--- src/rtl/pcs_pkg.sv ---
// pcs_pkg: sync header codes and block-lock state encoding shared by the PCS RX path.
package pcs_pkg;
  localparam logic [1:0] SYNC_DATA = 2'b01;
  localparam logic [1:0] SYNC_CTRL = 2'b10;
  typedef enum logic {ST_TEST, ST_SLIP_WAIT} lock_state_t;
endpackage

--- src/rtl/block_lock_fsm.sv ---
// block_lock_fsm: 66b sync-header block lock, slipping the gearbox until 64 consecutive valid headers.
module block_lock_fsm
  import pcs_pkg::*;
#(
  parameter int HDR_WIDTH    = 2,
  parameter int SH_CNT_MAX   = 64,
  parameter int SH_INVLD_MAX = 16,
  parameter int SLIP_WAIT    = 32
) (
  input  logic                 i_clk,
  input  logic                 i_reset_n,
  input  logic [HDR_WIDTH-1:0] i_sync_hdr,
  input  logic                 i_hdr_valid,
  output logic                 o_slip,
  output logic                 o_block_lock,
  output logic                 o_lock_lost,
  output logic [15:0]          o_slip_cnt
);
  localparam int WW = $clog2(SLIP_WAIT + 1);
  lock_state_t state, state_n;
  logic [6:0]    sh_cnt, sh_cnt_n, sh_n;
  logic [4:0]    invld_cnt, invld_cnt_n, inv_n;
  logic [WW-1:0] wait_cnt, wait_cnt_n;
  logic          hdr_ok, ev, do_slip, win_end, wait_done;
  logic          slip_n, lock_n, lost_n;
  logic [15:0]   slip_cnt_n;

  always_ff @(posedge i_clk) begin
    if (!i_reset_n) begin
      state        <= ST_TEST;
      sh_cnt       <= '0;
      invld_cnt    <= '0;
      wait_cnt     <= '0;
      o_slip       <= 1'b0;
      o_block_lock <= 1'b0;
      o_lock_lost  <= 1'b0;
      o_slip_cnt   <= '0;
    end else begin
      state        <= state_n;
      sh_cnt       <= sh_cnt_n;
      invld_cnt    <= invld_cnt_n;
      wait_cnt     <= wait_cnt_n;
      o_slip       <= slip_n;
      o_block_lock <= lock_n;
      o_lock_lost  <= lost_n;
      o_slip_cnt   <= slip_cnt_n;
    end
  end

  // Slip outranks window end, so a 16th invalid landing on the 64th header still slips.
  always_comb begin
    hdr_ok    = (i_sync_hdr == SYNC_DATA) || (i_sync_hdr == SYNC_CTRL);
    ev        = i_hdr_valid && (state == ST_TEST);
    sh_n      = sh_cnt + 7'd1;
    inv_n     = invld_cnt + {4'd0, ~hdr_ok};
    do_slip   = ev && !hdr_ok && (!o_block_lock || inv_n == 5'(SH_INVLD_MAX));
    win_end   = ev && !do_slip && (sh_n == 7'(SH_CNT_MAX));
    wait_done = (state == ST_SLIP_WAIT) && (wait_cnt == '0);
    state_n   = do_slip ? ST_SLIP_WAIT : wait_done ? ST_TEST : state;
  end

  always_comb begin
    sh_cnt_n    = (do_slip || win_end) ? 7'd0 : ev ? sh_n : sh_cnt;
    invld_cnt_n = (do_slip || win_end) ? 5'd0 : ev ? inv_n : invld_cnt;
    wait_cnt_n  = do_slip ? WW'(SLIP_WAIT - 1) :
                  (state == ST_SLIP_WAIT && wait_cnt != '0) ? wait_cnt - 1'b1 : wait_cnt;
    slip_n      = do_slip;
    lost_n      = do_slip && o_block_lock;
    lock_n      = do_slip ? 1'b0 : (win_end && inv_n == 5'd0) ? 1'b1 : o_block_lock;
    slip_cnt_n  = (do_slip && o_slip_cnt != 16'hFFFF) ? o_slip_cnt + 16'd1 : o_slip_cnt;
  end
endmodule

--- config.mk ---
export PLATFORM = asap7
export DESIGN_NAME = block_lock_fsm
export DESIGN_NICKNAME = d
export VERILOG_FILES = /design/src/rtl/pcs_pkg.sv /design/src/rtl/block_lock_fsm.sv
export SDC_FILE = /design/constraint.sdc
export NUM_CORES = 1
export LEC_CHECK = 0
export BUFFER_PORTS_ARGS = -buffer_cell BUFx3_ASAP7_75t_R
export CAP_MARGIN = 15
export CORE_ASPECT_RATIO = 1.75
export CORE_MARGIN = 0.75
export CORE_UTILIZATION = 45
export CORNER = TC
export DETAILED_ROUTE_END_ITERATION = 8
export PLACE_DENSITY_LB_ADDON = 0.05
export SLEW_MARGIN = 20
export SYNTH_ARGS = -nofsm -noshare
export SYNTH_HDL_FRONTEND = slang
export SYNTH_SLANG_ARGS = --single-unit
--- constraint.sdc ---
# times in ps, capacitances in fF
create_clock -name i_clk -period 420 [get_ports i_clk]
set_clock_uncertainty 20 [all_clocks]
set_input_delay 84 -clock i_clk [delete_from_list [all_inputs] [get_ports i_clk]]
set_output_delay 84 -clock i_clk [all_outputs]
set_load 2 [all_outputs]
==> results of run 1 <==
[layout make-up]
cell class	instances	area, um^2	share of cell area (%)
flip-flops and latches	38	11.08	36.71
inverters	25	1.094	3.623
repair buffers	23	2.012	6.667
multi-input cells	120	13.14	43.53
clock buffers	8	0.7582	2.512
well taps	72	2.100	6.957
[per-layer routing]
layer	global-route usage (%)	share of wire [%]	vias to the layer above
M1	-	-	704
M2	12.12	36	915
M3	14.06	55	54
M4	1.914	5.2	14
M5	2.565	3.0	0
M6	0	0	0
M7	0	0	-
[how the worst max path moves through the flow]
stage	from	depth (start not counted)	slack (ps)	endpoint
floorplan	i_sync_hdr[1]	6	114	o_slip_cnt[14]$_SDFFE_PN0P_
global placement	i_hdr_valid	6	80	o_slip_cnt[11]$_SDFFE_PN0P_
detailed placement	i_hdr_valid	6	77	o_slip_cnt[11]$_SDFFE_PN0P_
CTS	o_slip_cnt[2]$_SDFFE_PN0P_	5	95	o_slip_cnt[11]$_SDFFE_PN0P_
global route	o_slip_cnt[0]$_SDFFE_PN0P_	5	83	o_slip_cnt[11]$_SDFFE_PN0P_
finish	o_slip_cnt[2]$_SDFFE_PN0P_	5	94	o_slip_cnt[11]$_SDFFE_PN0P_
[flip-flops by register name, summed over array words and instances, names as in the netlist]
register / flops
o_block_lock: 1
state: 1
sh_cnt: 7
invld_cnt: 5
o_slip_cnt: 16
o_slip: 1
o_lock_lost: 1
wait_cnt: 6
[worst register-to-register path: stages, from the launching register on]
cell and delay, ps:
DFFHQNx1 70, OR4x1 67, NOR3x1 27, AO211x2 70, OR3x1 33, AND3x2 27
[cell usage in the layout, fill, tap and decap left out, types with 4 or more instances in the layout]
cell | netlist | final
DFFHQNx1 | 38 | 38
AND4x1 | 4 | 4
OA21x2 | 8 | 8
INVx1 | 25 | 25
XNOR2x2 | 5 | 5
BUFx2 | 4 | 6
OAI21x1 | 17 | 17
NAND2x1 | 5 | 5
OR3x1 | 14 | 14
OR2x2 | 6 | 6
OR5x1 | 4 | 4
OA211x2 | 10 | 10
XOR2x2 | 6 | 6
OR4x1 | 5 | 5
BUFx3 | 2 | 23
AND3x1 | 12 | 12
AND2x2 | 7 | 7
[logic make-up after synthesis]
| family | count (synthesis) |
|---|---|
| simple gates | 67 |
| compound gates | 41 |
| flops | 38 |
| buf+inv | 32 |
| xor+xnor | 12 |
[power by group through the flow]
stage	registers, mW	clock network [mW]	logic [mW]
2_1_floorplan	0.121	0	0.0249
3_3_place_gp	0.122	0	0.0271
3_5_place_dp	0.122	0	0.0273
4_1_cts	0.117	0.0651	0.0274
5_1_grt	0.117	0.0678	0.0286
6_report	0.117	0.0644	0.0273
==> flow_metrics.tcl, run 1 <==
set metrics [dict create \
    status "complete, no violations" \
    worstSkewPairLatency_ps 54 \
    cts.sinks 38 \
    end_kind "flop" \
    wl_m2_um 146 \
    fillers 309 \
    pin_count 24 \
    max_cap_viol_count 0 \
    power.switching_uw 52.93 \
    drive_above_1_share_pct 36.45 \
    detailed_place.area_um2 29.42 \
    synth_flop_cell "DFFHQNx1" \
    rr_startpoint "o_slip_cnt[2]$_SDFFE_PN0P_" \
    port_buffers 23 \
    r2r-end "o_slip_cnt[11]$_SDFFE_PN0P_" \
    synthXorXnorAreaFrac_pct 7.480 \
    routedWlPerCell_um 1.406 \
    crit_type "reg -> reg" \
    hp-class "reg -> reg" \
    vias_per_cell 5.899 \
    finalHoldViolCount 0 \
    htreeDepth 2 \
    rrSetupSlack_ps 94 \
    path_delay_family "simple AND/OR/NAND/NOR gates" \
    timing.fmax_ghz 3.065 \
    start_util_pct 46.59 \
    yosysMostFrequentCell "DFFHQNx1" \
    synth-adder-area-share_pct 0 \
    grt_usage_pct 6.350 \
    synth.yosys.warnings 1 \
    drt_iter0_markers 15 \
    grt_pass1_vias 1675 \
    drc 0 \
    path_cells "OR4x1, NOR3x1, AO211x2, OR3x1, AND3x2" \
    pwr_density_cell_nw_per_um2 6908 \
    drv_slew 0 \
    r2r_cells 5 \
    maxSlewHeadroom_pct 71.72 \
    die-area_um2 83.52 \
    fin_nets 218 \
    vias 1687 \
    ys_seq_area_share_pct 42.74 \
    root_buffer "BUFx2" \
    path_max_fanout 21 \
    worst_pin_slew_ps 90.49 \
    yosysTopAreaCellShare_pct 42.74 \
    syn_to_final_growth_pct 16.42 \
    post-route-util_pct 54.25 \
    dr_wl_m4_um 21 \
    peakVddDrop_mv 3.332 \
    cp.required_ps 441 \
    final_area_um2 30.18 \
    setup_viol 0 \
    fin_crit_ps 326.2 \
    crit_buf_inv 0 \
    final_cells 286 \
    die_w_um 7.237 \
    synth_comb_area_leader "simple AND/OR/NAND/NOR gates" \
    yosys.area_share.simple_pct 24.35 \
    post-place-ws_ps 77.43 \
    avgSynthCellArea_um2 0.1364 \
    arrival_ps 347 \
    p_total_uw 208.5 \
    yosys-top-cells-count "DFFHQNx1, INVx1, OAI21x1" \
    final_antenna_net_count 0 \
    pwr-share-clk_pct 30.9 \
    crit_slowest_cell "DFFHQNx1" \
    synth.area.top_cells "DFFHQNx1, OAI21x1, OR3x1" \
    numCtsBuffers 5 \
    gr-total-overflow 0 \
    hold_slack_ps 39.49 \
    cts_resized 0 \
    cts_hold_buf 0 \
    fin_setup_tns_ps 0 \
    rsz0062_at_grt "false" \
    detail_route.wirelength_um 402 \
    rows 36 \
    die_h_um 11.54 \
    layout_setup_ws_ps 93.76 \
    hold_depth 2 \
    hp-start "sh_cnt[6]$_SDFFE_PP0P_" \
    post-route-period-util_pct 77.68 \
    gp_congestion 0.5027 \
    p_int_uw 155.5 \
    dr.pass1.iters 3 \
    dr_wl_m3_um 221 \
    path_clk_slew_ps 37 \
    synth_compound_area_share_pct 18.84 \
    p_leak_nw 27.71 \
    cts_tree "done" \
    clk_path_buf_depth 2 \
    syn_inst 190 \
    synth_top_area_cell "DFFHQNx1" \
    synth_cell_types 28 \
    grt_max_degree 32 \
    synth-seq-cells 38 \
    swShare_pct 25.39 \
    p_comb_share_pct 13.1 \
    netlist_area_um2 25.92 \
    worstSetupStartpointType "flop" \
    cts_setup_buffers 0 \
    async_flop_share_pct 0 \
    sequentialPowerShare_pct 56.0 \
    synthesis.nets 195 \
    placed_cells 278 \
    critical-path-max-stage-delay_ps 70 \
    core_area_um2 55.64 \
    grt_pass1_wl_um 684 \
    dp_hpwl_um 292 \
    antennaDiodeCount 0 \
    hold-path-endpoint "sh_cnt[6]$_SDFFE_PP0P_" \
]
No activity file was read; power rests on OpenSTA's default activity.
==> inputs of run 2 (changes only) <==
==> constraint.sdc (replaced) <==
# times in ps, capacitances in fF
create_clock -name i_clk -period 265 [get_ports i_clk]
set_clock_uncertainty 20 [all_clocks]
set_input_delay 53 -clock i_clk [delete_from_list [all_inputs] [get_ports i_clk]]
set_output_delay 53 -clock i_clk [all_outputs]
set_load 2 [all_outputs]
==> run 2 against run 1 <==
  * The run now ends with negative setup slack unresolved
  * Total power increased by 57%
  * Setup slack got worse by 120 ps
  * Sequential power increased by 56%
  * Count of clock-buffer cells in the layout decreased by 1
  * Hold slack got worse by 34 ps
  * Critical path depth unchanged
  * Combinational power increased by 150%
  * Critical path type unchanged
  * Critical endpoint is now o_slip_cnt[14]$_SDFFE_PN0P_
  * Largest cell class unchanged
==> flow_metrics.tcl, run 2 (same netlist as run 1, synthesis figures left out) <==
set metrics [dict create \
    status "complete, but fails checks" \
    violations "negative setup slack" \
    grt_max_degree 20 \
    path_delay_family "simple AND/OR/NAND/NOR gates" \
    detailed_place.area_um2 33.32 \
    grt_pass1_vias 1867 \
    final_area_um2 34.85 \
    fin_crit_ps 286.7 \
    worstSetupStartpointType "flop" \
    routedWlPerCell_um 1.404 \
    drive_above_1_share_pct 48.46 \
    rows 36 \
    maxSlewHeadroom_pct 82.69 \
    post-route-period-util_pct 108.2 \
    crit_slowest_cell "DFFHQNx1" \
    vias_per_cell 5.518 \
    crit_buf_inv 0 \
    final_antenna_net_count 0 \
    die_w_um 7.237 \
    dp_hpwl_um 356.3 \
    cts.sinks 38 \
    finalHoldViolCount 0 \
    cp.required_ps 284 \
    p_leak_nw 37.26 \
    layout_setup_ws_ps -21.72 \
    setup_viol 15 \
    top_regs "o_slip_cnt x16, sh_cnt x7, wait_cnt x6" \
    drc 0 \
    gp_congestion 0.5174 \
    detail_route.wirelength_um 466 \
    antennaDiodeCount 0 \
    die_h_um 11.54 \
    timing.fmax_ghz 3.488 \
    worstSkewPairLatency_ps 52 \
    start_util_pct 46.59 \
    gr-total-overflow 0 \
    critical-path-max-stage-delay_ps 59 \
    crit_top_cell "OR5x1" \
    end_kind "flop" \
    layout_common_cells "BUFx3, DFFHQNx1, INVx1" \
    pin_count 24 \
    cts_hold_buf 0 \
    grt_pass1_wl_um 762 \
    largest_register_ffs 16 \
    hp-class "in -> reg" \
    regMostFlops "o_slip_cnt" \
    numCtsBuffers 5 \
    max_cap_viol_count 0 \
    post-route-util_pct 62.63 \
    die-area_um2 83.52 \
    peakVddDrop_mv 4.543 \
    clk_path_buf_depth 2 \
    path_clk_slew_ps 34 \
    port_buffers 23 \
    pwr_density_cell_nw_per_um2 9423 \
    crit_type "reg -> reg" \
    path_max_fanout 4 \
    dr.pass1.iters 2 \
    grt_usage_pct 7.207 \
    worst_pin_slew_ps 55.40 \
    layout_commonest_cell "BUFx3" \
    core_area_um2 55.64 \
    rsz0062_at_grt "true" \
    htreeDepth 2 \
    path_cells "OR5x1, OR3x1, OR5x1, OAI21x1, AND3x2" \
    vias 1832 \
    cts_tree "done" \
    root_buffer "BUFx2" \
    arrival_ps 306 \
    drv_slew 0 \
    syn_to_final_growth_pct 34.42 \
    drt_iter0_markers 35 \
    fin_setup_tns_ps -175.8 \
    fin_nets 265 \
]
## run 2: cell types whose count changed in the layout (fill, tap and decap cells not counted), sizes merged
cell / delta
BUF: +46
## run 2: report_power, final
part           internal [mW]  switching (mW)  total, mW
Clock                 0.0267          0.0518     0.0786
Combinational         0.0392          0.0283     0.0676
Sequential             0.178         0.00438      0.182
## run 2: layout make-up
| cell class | count | area, um^2 |
|---|---|---|
| clock buffer | 7 | 0.5103 |
| tap | 72 | 2.100 |
| multi-input combinational | 120 | 13.56 |
| sequential | 38 | 11.08 |
| inverter | 25 | 1.123 |
| timing repair buffer | 70 | 6.474 |
| fill | 324 | 20.79 |
## run 2: timing repair
action | 4_1_cts | 5_1_grt
endpoints found under the setup margin | 16 | 16
setup buffers | 4 | 3
endpoints found under the hold margin | 0 | 0
pin swaps | 16 | 5
cloned | 1 | 0
resized for setup | 3 | 6
## run 2: worst paths after layout
kind	start	endpoint	slack [ps]	depth (start not counted)
worst max-delay path	o_slip_cnt[7]$_SDFFE_PN0P_	o_slip_cnt[14]$_SDFFE_PN0P_	-22	5
worst max register to register	o_slip_cnt[7]$_SDFFE_PN0P_	o_slip_cnt[14]$_SDFFE_PN0P_	-22	5
worst min-delay path	i_reset_n	o_block_lock$_SDFFE_PP0P_	5	2
worst min register to register	sh_cnt[6]$_SDFFE_PP0P_	sh_cnt[6]$_SDFFE_PP0P_	40	2
## run 2: metrics by stage
stage                     setup slack (ps)  total power [mW]  hold slack, ps  cells
after global routing                -26.96            0.3371           2.545    332
after global placement              -21.20            0.2503           40.36    317
after floorplan                     -29.57            0.2356           38.24    190
after CTS                           -19.20            0.3267           4.277    329
final                               -21.72            0.3284           5.169    332
after detailed placement            -24.77            0.2512           39.70    317
## run 2: metal layers
metal  GRT usage (%)  up-vias  wire, um
M4             1.862       15        25
M1                 -      798         -
M7                 0        -         0
M2             12.72      960       156
M3             17.17       59       269
M5             2.666        0        15
M6                 0        0         0
==> inputs of run 3 (changes only) <==
--- a/config.mk
+++ b/config.mk
@@ -11,8 +11,10 @@
 export CORE_MARGIN = 0.75
 export CORE_UTILIZATION = 45
 export CORNER = TC
+export CTS_CLUSTER_SIZE = 10
 export DETAILED_ROUTE_END_ITERATION = 8
 export PLACE_DENSITY_LB_ADDON = 0.05
+export SETUP_SLACK_MARGIN = 20.0
 export SLEW_MARGIN = 20
 export SYNTH_ARGS = -nofsm -noshare
 export SYNTH_HDL_FRONTEND = slang
==> run 3 against run 2 <==
  * The run still ends with negative setup slack unresolved
  * Global-route usage is 0.47 points higher
  * Count of clock-buffer cells in the layout is 1 higher
  * Core utilization is 5.5 points higher
  * Register-to-register slack worse by 2 ps
  * Sequential cell count stayed put
  * Via count is 8.4% higher
  * Non-clock buffer count is 20 higher
  * Sequential share of layout area is 2.6 points lower
  * Sequential power hardly changed
  * Combinational power is 4.7% higher
  * Critical path type unchanged
  * Largest power group unchanged
==> flow_metrics.tcl, run 3 (same netlist as run 1, synthesis figures left out) <==
set metrics [dict create \
    clk_path_buf_depth 2 \
    final_area_um2 37.91 \
    r2r_cells 5 \
    core_area_um2 55.64 \
    routedWlPerCell_um 1.428 \
    die_w_um 7.237 \
    timing.fmax_ghz 3.458 \
    grt_max_degree 32 \
    regMostFlops "o_slip_cnt" \
    status "complete, but fails checks" \
    hp-start "i_reset_n" \
    grt_usage_pct 7.681 \
    dr_wl_m3_um 296 \
    gr-total-overflow 0 \
    top_regs "o_slip_cnt x16, sh_cnt x7, wait_cnt x6" \
    drv_slew 0 \
    arrival_ps 310 \
    path_cells "OR4x1, OR3x1, OR5x1, OAI21x1, AND3x2" \
    violations "negative setup slack" \
    rr_startpoint "o_slip_cnt[0]$_SDFFE_PN0P_" \
    pwr-share-clk_pct 35.3 \
    crit_buf_inv 0 \
    gp_congestion 0.5201 \
    port_buffers 23 \
    layout_common_cells "BUFx3, DFFHQNx1, OAI21x1" \
    peakVddDrop_mv 5.683 \
    crit_slowest_cell "DFFHQNx1" \
    use_m2_pct 13.68 \
    p_comb_share_pct 18.2 \
    path_max_fanout 5 \
    post-route-period-util_pct 109.1 \
    syn_to_final_growth_pct 46.23 \
    drt_iter0_markers 44 \
    die_h_um 11.54 \
    use_m4_pct 2.328 \
    crit_type "reg -> reg" \
    setup_viol 14 \
    detail_route.wirelength_um 504 \
    grt_pass1_wl_um 824 \
    p_int_uw 297.0 \
    crit_cells 5 \
    hp-class "in -> reg" \
    m3_usage_pct 18.42 \
    dp_hpwl_um 364.4 \
    start_util_pct 46.59 \
    post-route-util_pct 68.13 \
    layout_commonest_cell "BUFx3" \
    final_cells 353 \
    top_usage_layer "M3" \
    power.switching_uw 92.68 \
    cp.required_ps 286 \
    worst_pin_slew_ps 74.76 \
    vias_per_cell 5.623 \
    end_kind "flop" \
    critical-path-max-stage-delay_ps 60 \
    crit_end "o_slip_cnt[14]$_SDFFE_PN0P_" \
    fin_setup_tns_ps -281.6 \
    sequentialPowerShare_pct 46.5 \
    maxSlewHeadroom_pct 76.64 \
    wl_m2_um 170 \
    rrSetupSlack_ps -24 \
    pin_count 24 \
    root_buffer "BUFx2" \
    antennaDiodeCount 0 \
    grt_pass1_vias 1977 \
    rows 36 \
    path_clk_slew_ps 38 \
    max_cap_viol_count 0 \
    cts_hold_buf 0 \
    path_delay_family "simple AND/OR/NAND/NOR gates" \
    pwr_density_cell_nw_per_um2 10280 \
    placed_cells 316 \
    layout_setup_ws_ps -24.20 \
    fin_nets 285 \
    largest_register_ffs 16 \
    worstSkewPairLatency_ps 54 \
    drc 0 \
    die-area_um2 83.52 \
    final_antenna_net_count 0 \
    cts_tree "done" \
    crit_path_start "o_slip_cnt[0]$_SDFFE_PN0P_" \
    htreeDepth 2 \
    worstSetupStartpointType "flop" \
    swShare_pct 23.78 \
    p_leak_nw 44.10 \
    numCtsBuffers 5 \
    dr.pass1.iters 2 \
    rsz0062_at_grt "true" \
    r2r-end "o_slip_cnt[14]$_SDFFE_PN0P_" \
    dr_wl_m4_um 25 \
    fin_crit_ps 289.2 \
    drive_above_1_share_pct 55.87 \
    detailed_place.area_um2 33.23 \
    cts.sinks 38 \
    finalHoldViolCount 0 \
    vias 1985 \
]
==> run 3: how the worst min path moves through the flow <==
stage                                end  slack [ps]  cells past startpoint
2_1_floorplan     sh_cnt[6]$_SDFFE_PP0P_          38                      2
5_1_grt        o_block_lock$_SDFFE_PP0P_          13                      2
6_report       o_block_lock$_SDFFE_PP0P_          14                      2
3_5_place_dp      sh_cnt[6]$_SDFFE_PP0P_          40                      2
3_3_place_gp      sh_cnt[6]$_SDFFE_PP0P_          40                      2
4_1_cts        o_block_lock$_SDFFE_PP0P_          15                      2
==> run 3: metrics by stage <==
stage / total power [mW] / hold WS [ps] / worst slack, ps
finish: 0.3898 / 14.14 / -24.20
global route: 0.4004 / 12.56 / -34.76
CTS: 0.3853 / 15.46 / -26.19
detailed placement: 0.2509 / 40.38 / -25.84
global placement: 0.2498 / 40.42 / -20.44
floorplan: 0.2358 / 38.24 / -29.51
==> run 3: area by class of cell <==
class                      instances  area, um^2
fill                             311       17.73
sequential                        38       11.08
inverter                          25       1.268
tap                               72       2.100
multi-input combinational        120       13.88
clock buffer                       8       1.123
timing repair buffer              90       8.456
==> run 3: what timing repair did <==
action	4_1_cts	5_1_grt
pin swaps	24	19
resized for setup	12	17
setup buffers	7	21
cloned	1	0
endpoints found under the setup margin	35	48
==> run 3: metal layers <==
metal | vias up | part of all wire (%)
M1 | 838 | -
M2 | 1075 | 34
M3 | 58 | 59
M4 | 14 | 5.0
M5 | 0 | 2.4
M6 | 0 | 0
M7 | - | 0
==> run 3: power groups by stage <==
stage               logic (mW)  clock network, mW  registers (mW)
floorplan               0.0436                  0           0.192
global placement        0.0605                  0           0.189
detailed placement      0.0615                  0           0.189
CTS                     0.0648              0.139           0.182
global route            0.0739              0.145           0.182
finish                  0.0708              0.138           0.181
==> run 3: worst register-to-register path: stages, from the launching register on <==
cell and delay [ps]:
DFFHQNx1 60, OR4x1 53, OR3x1 38, OR5x1 56, OAI21x1 20, AND3x2 30
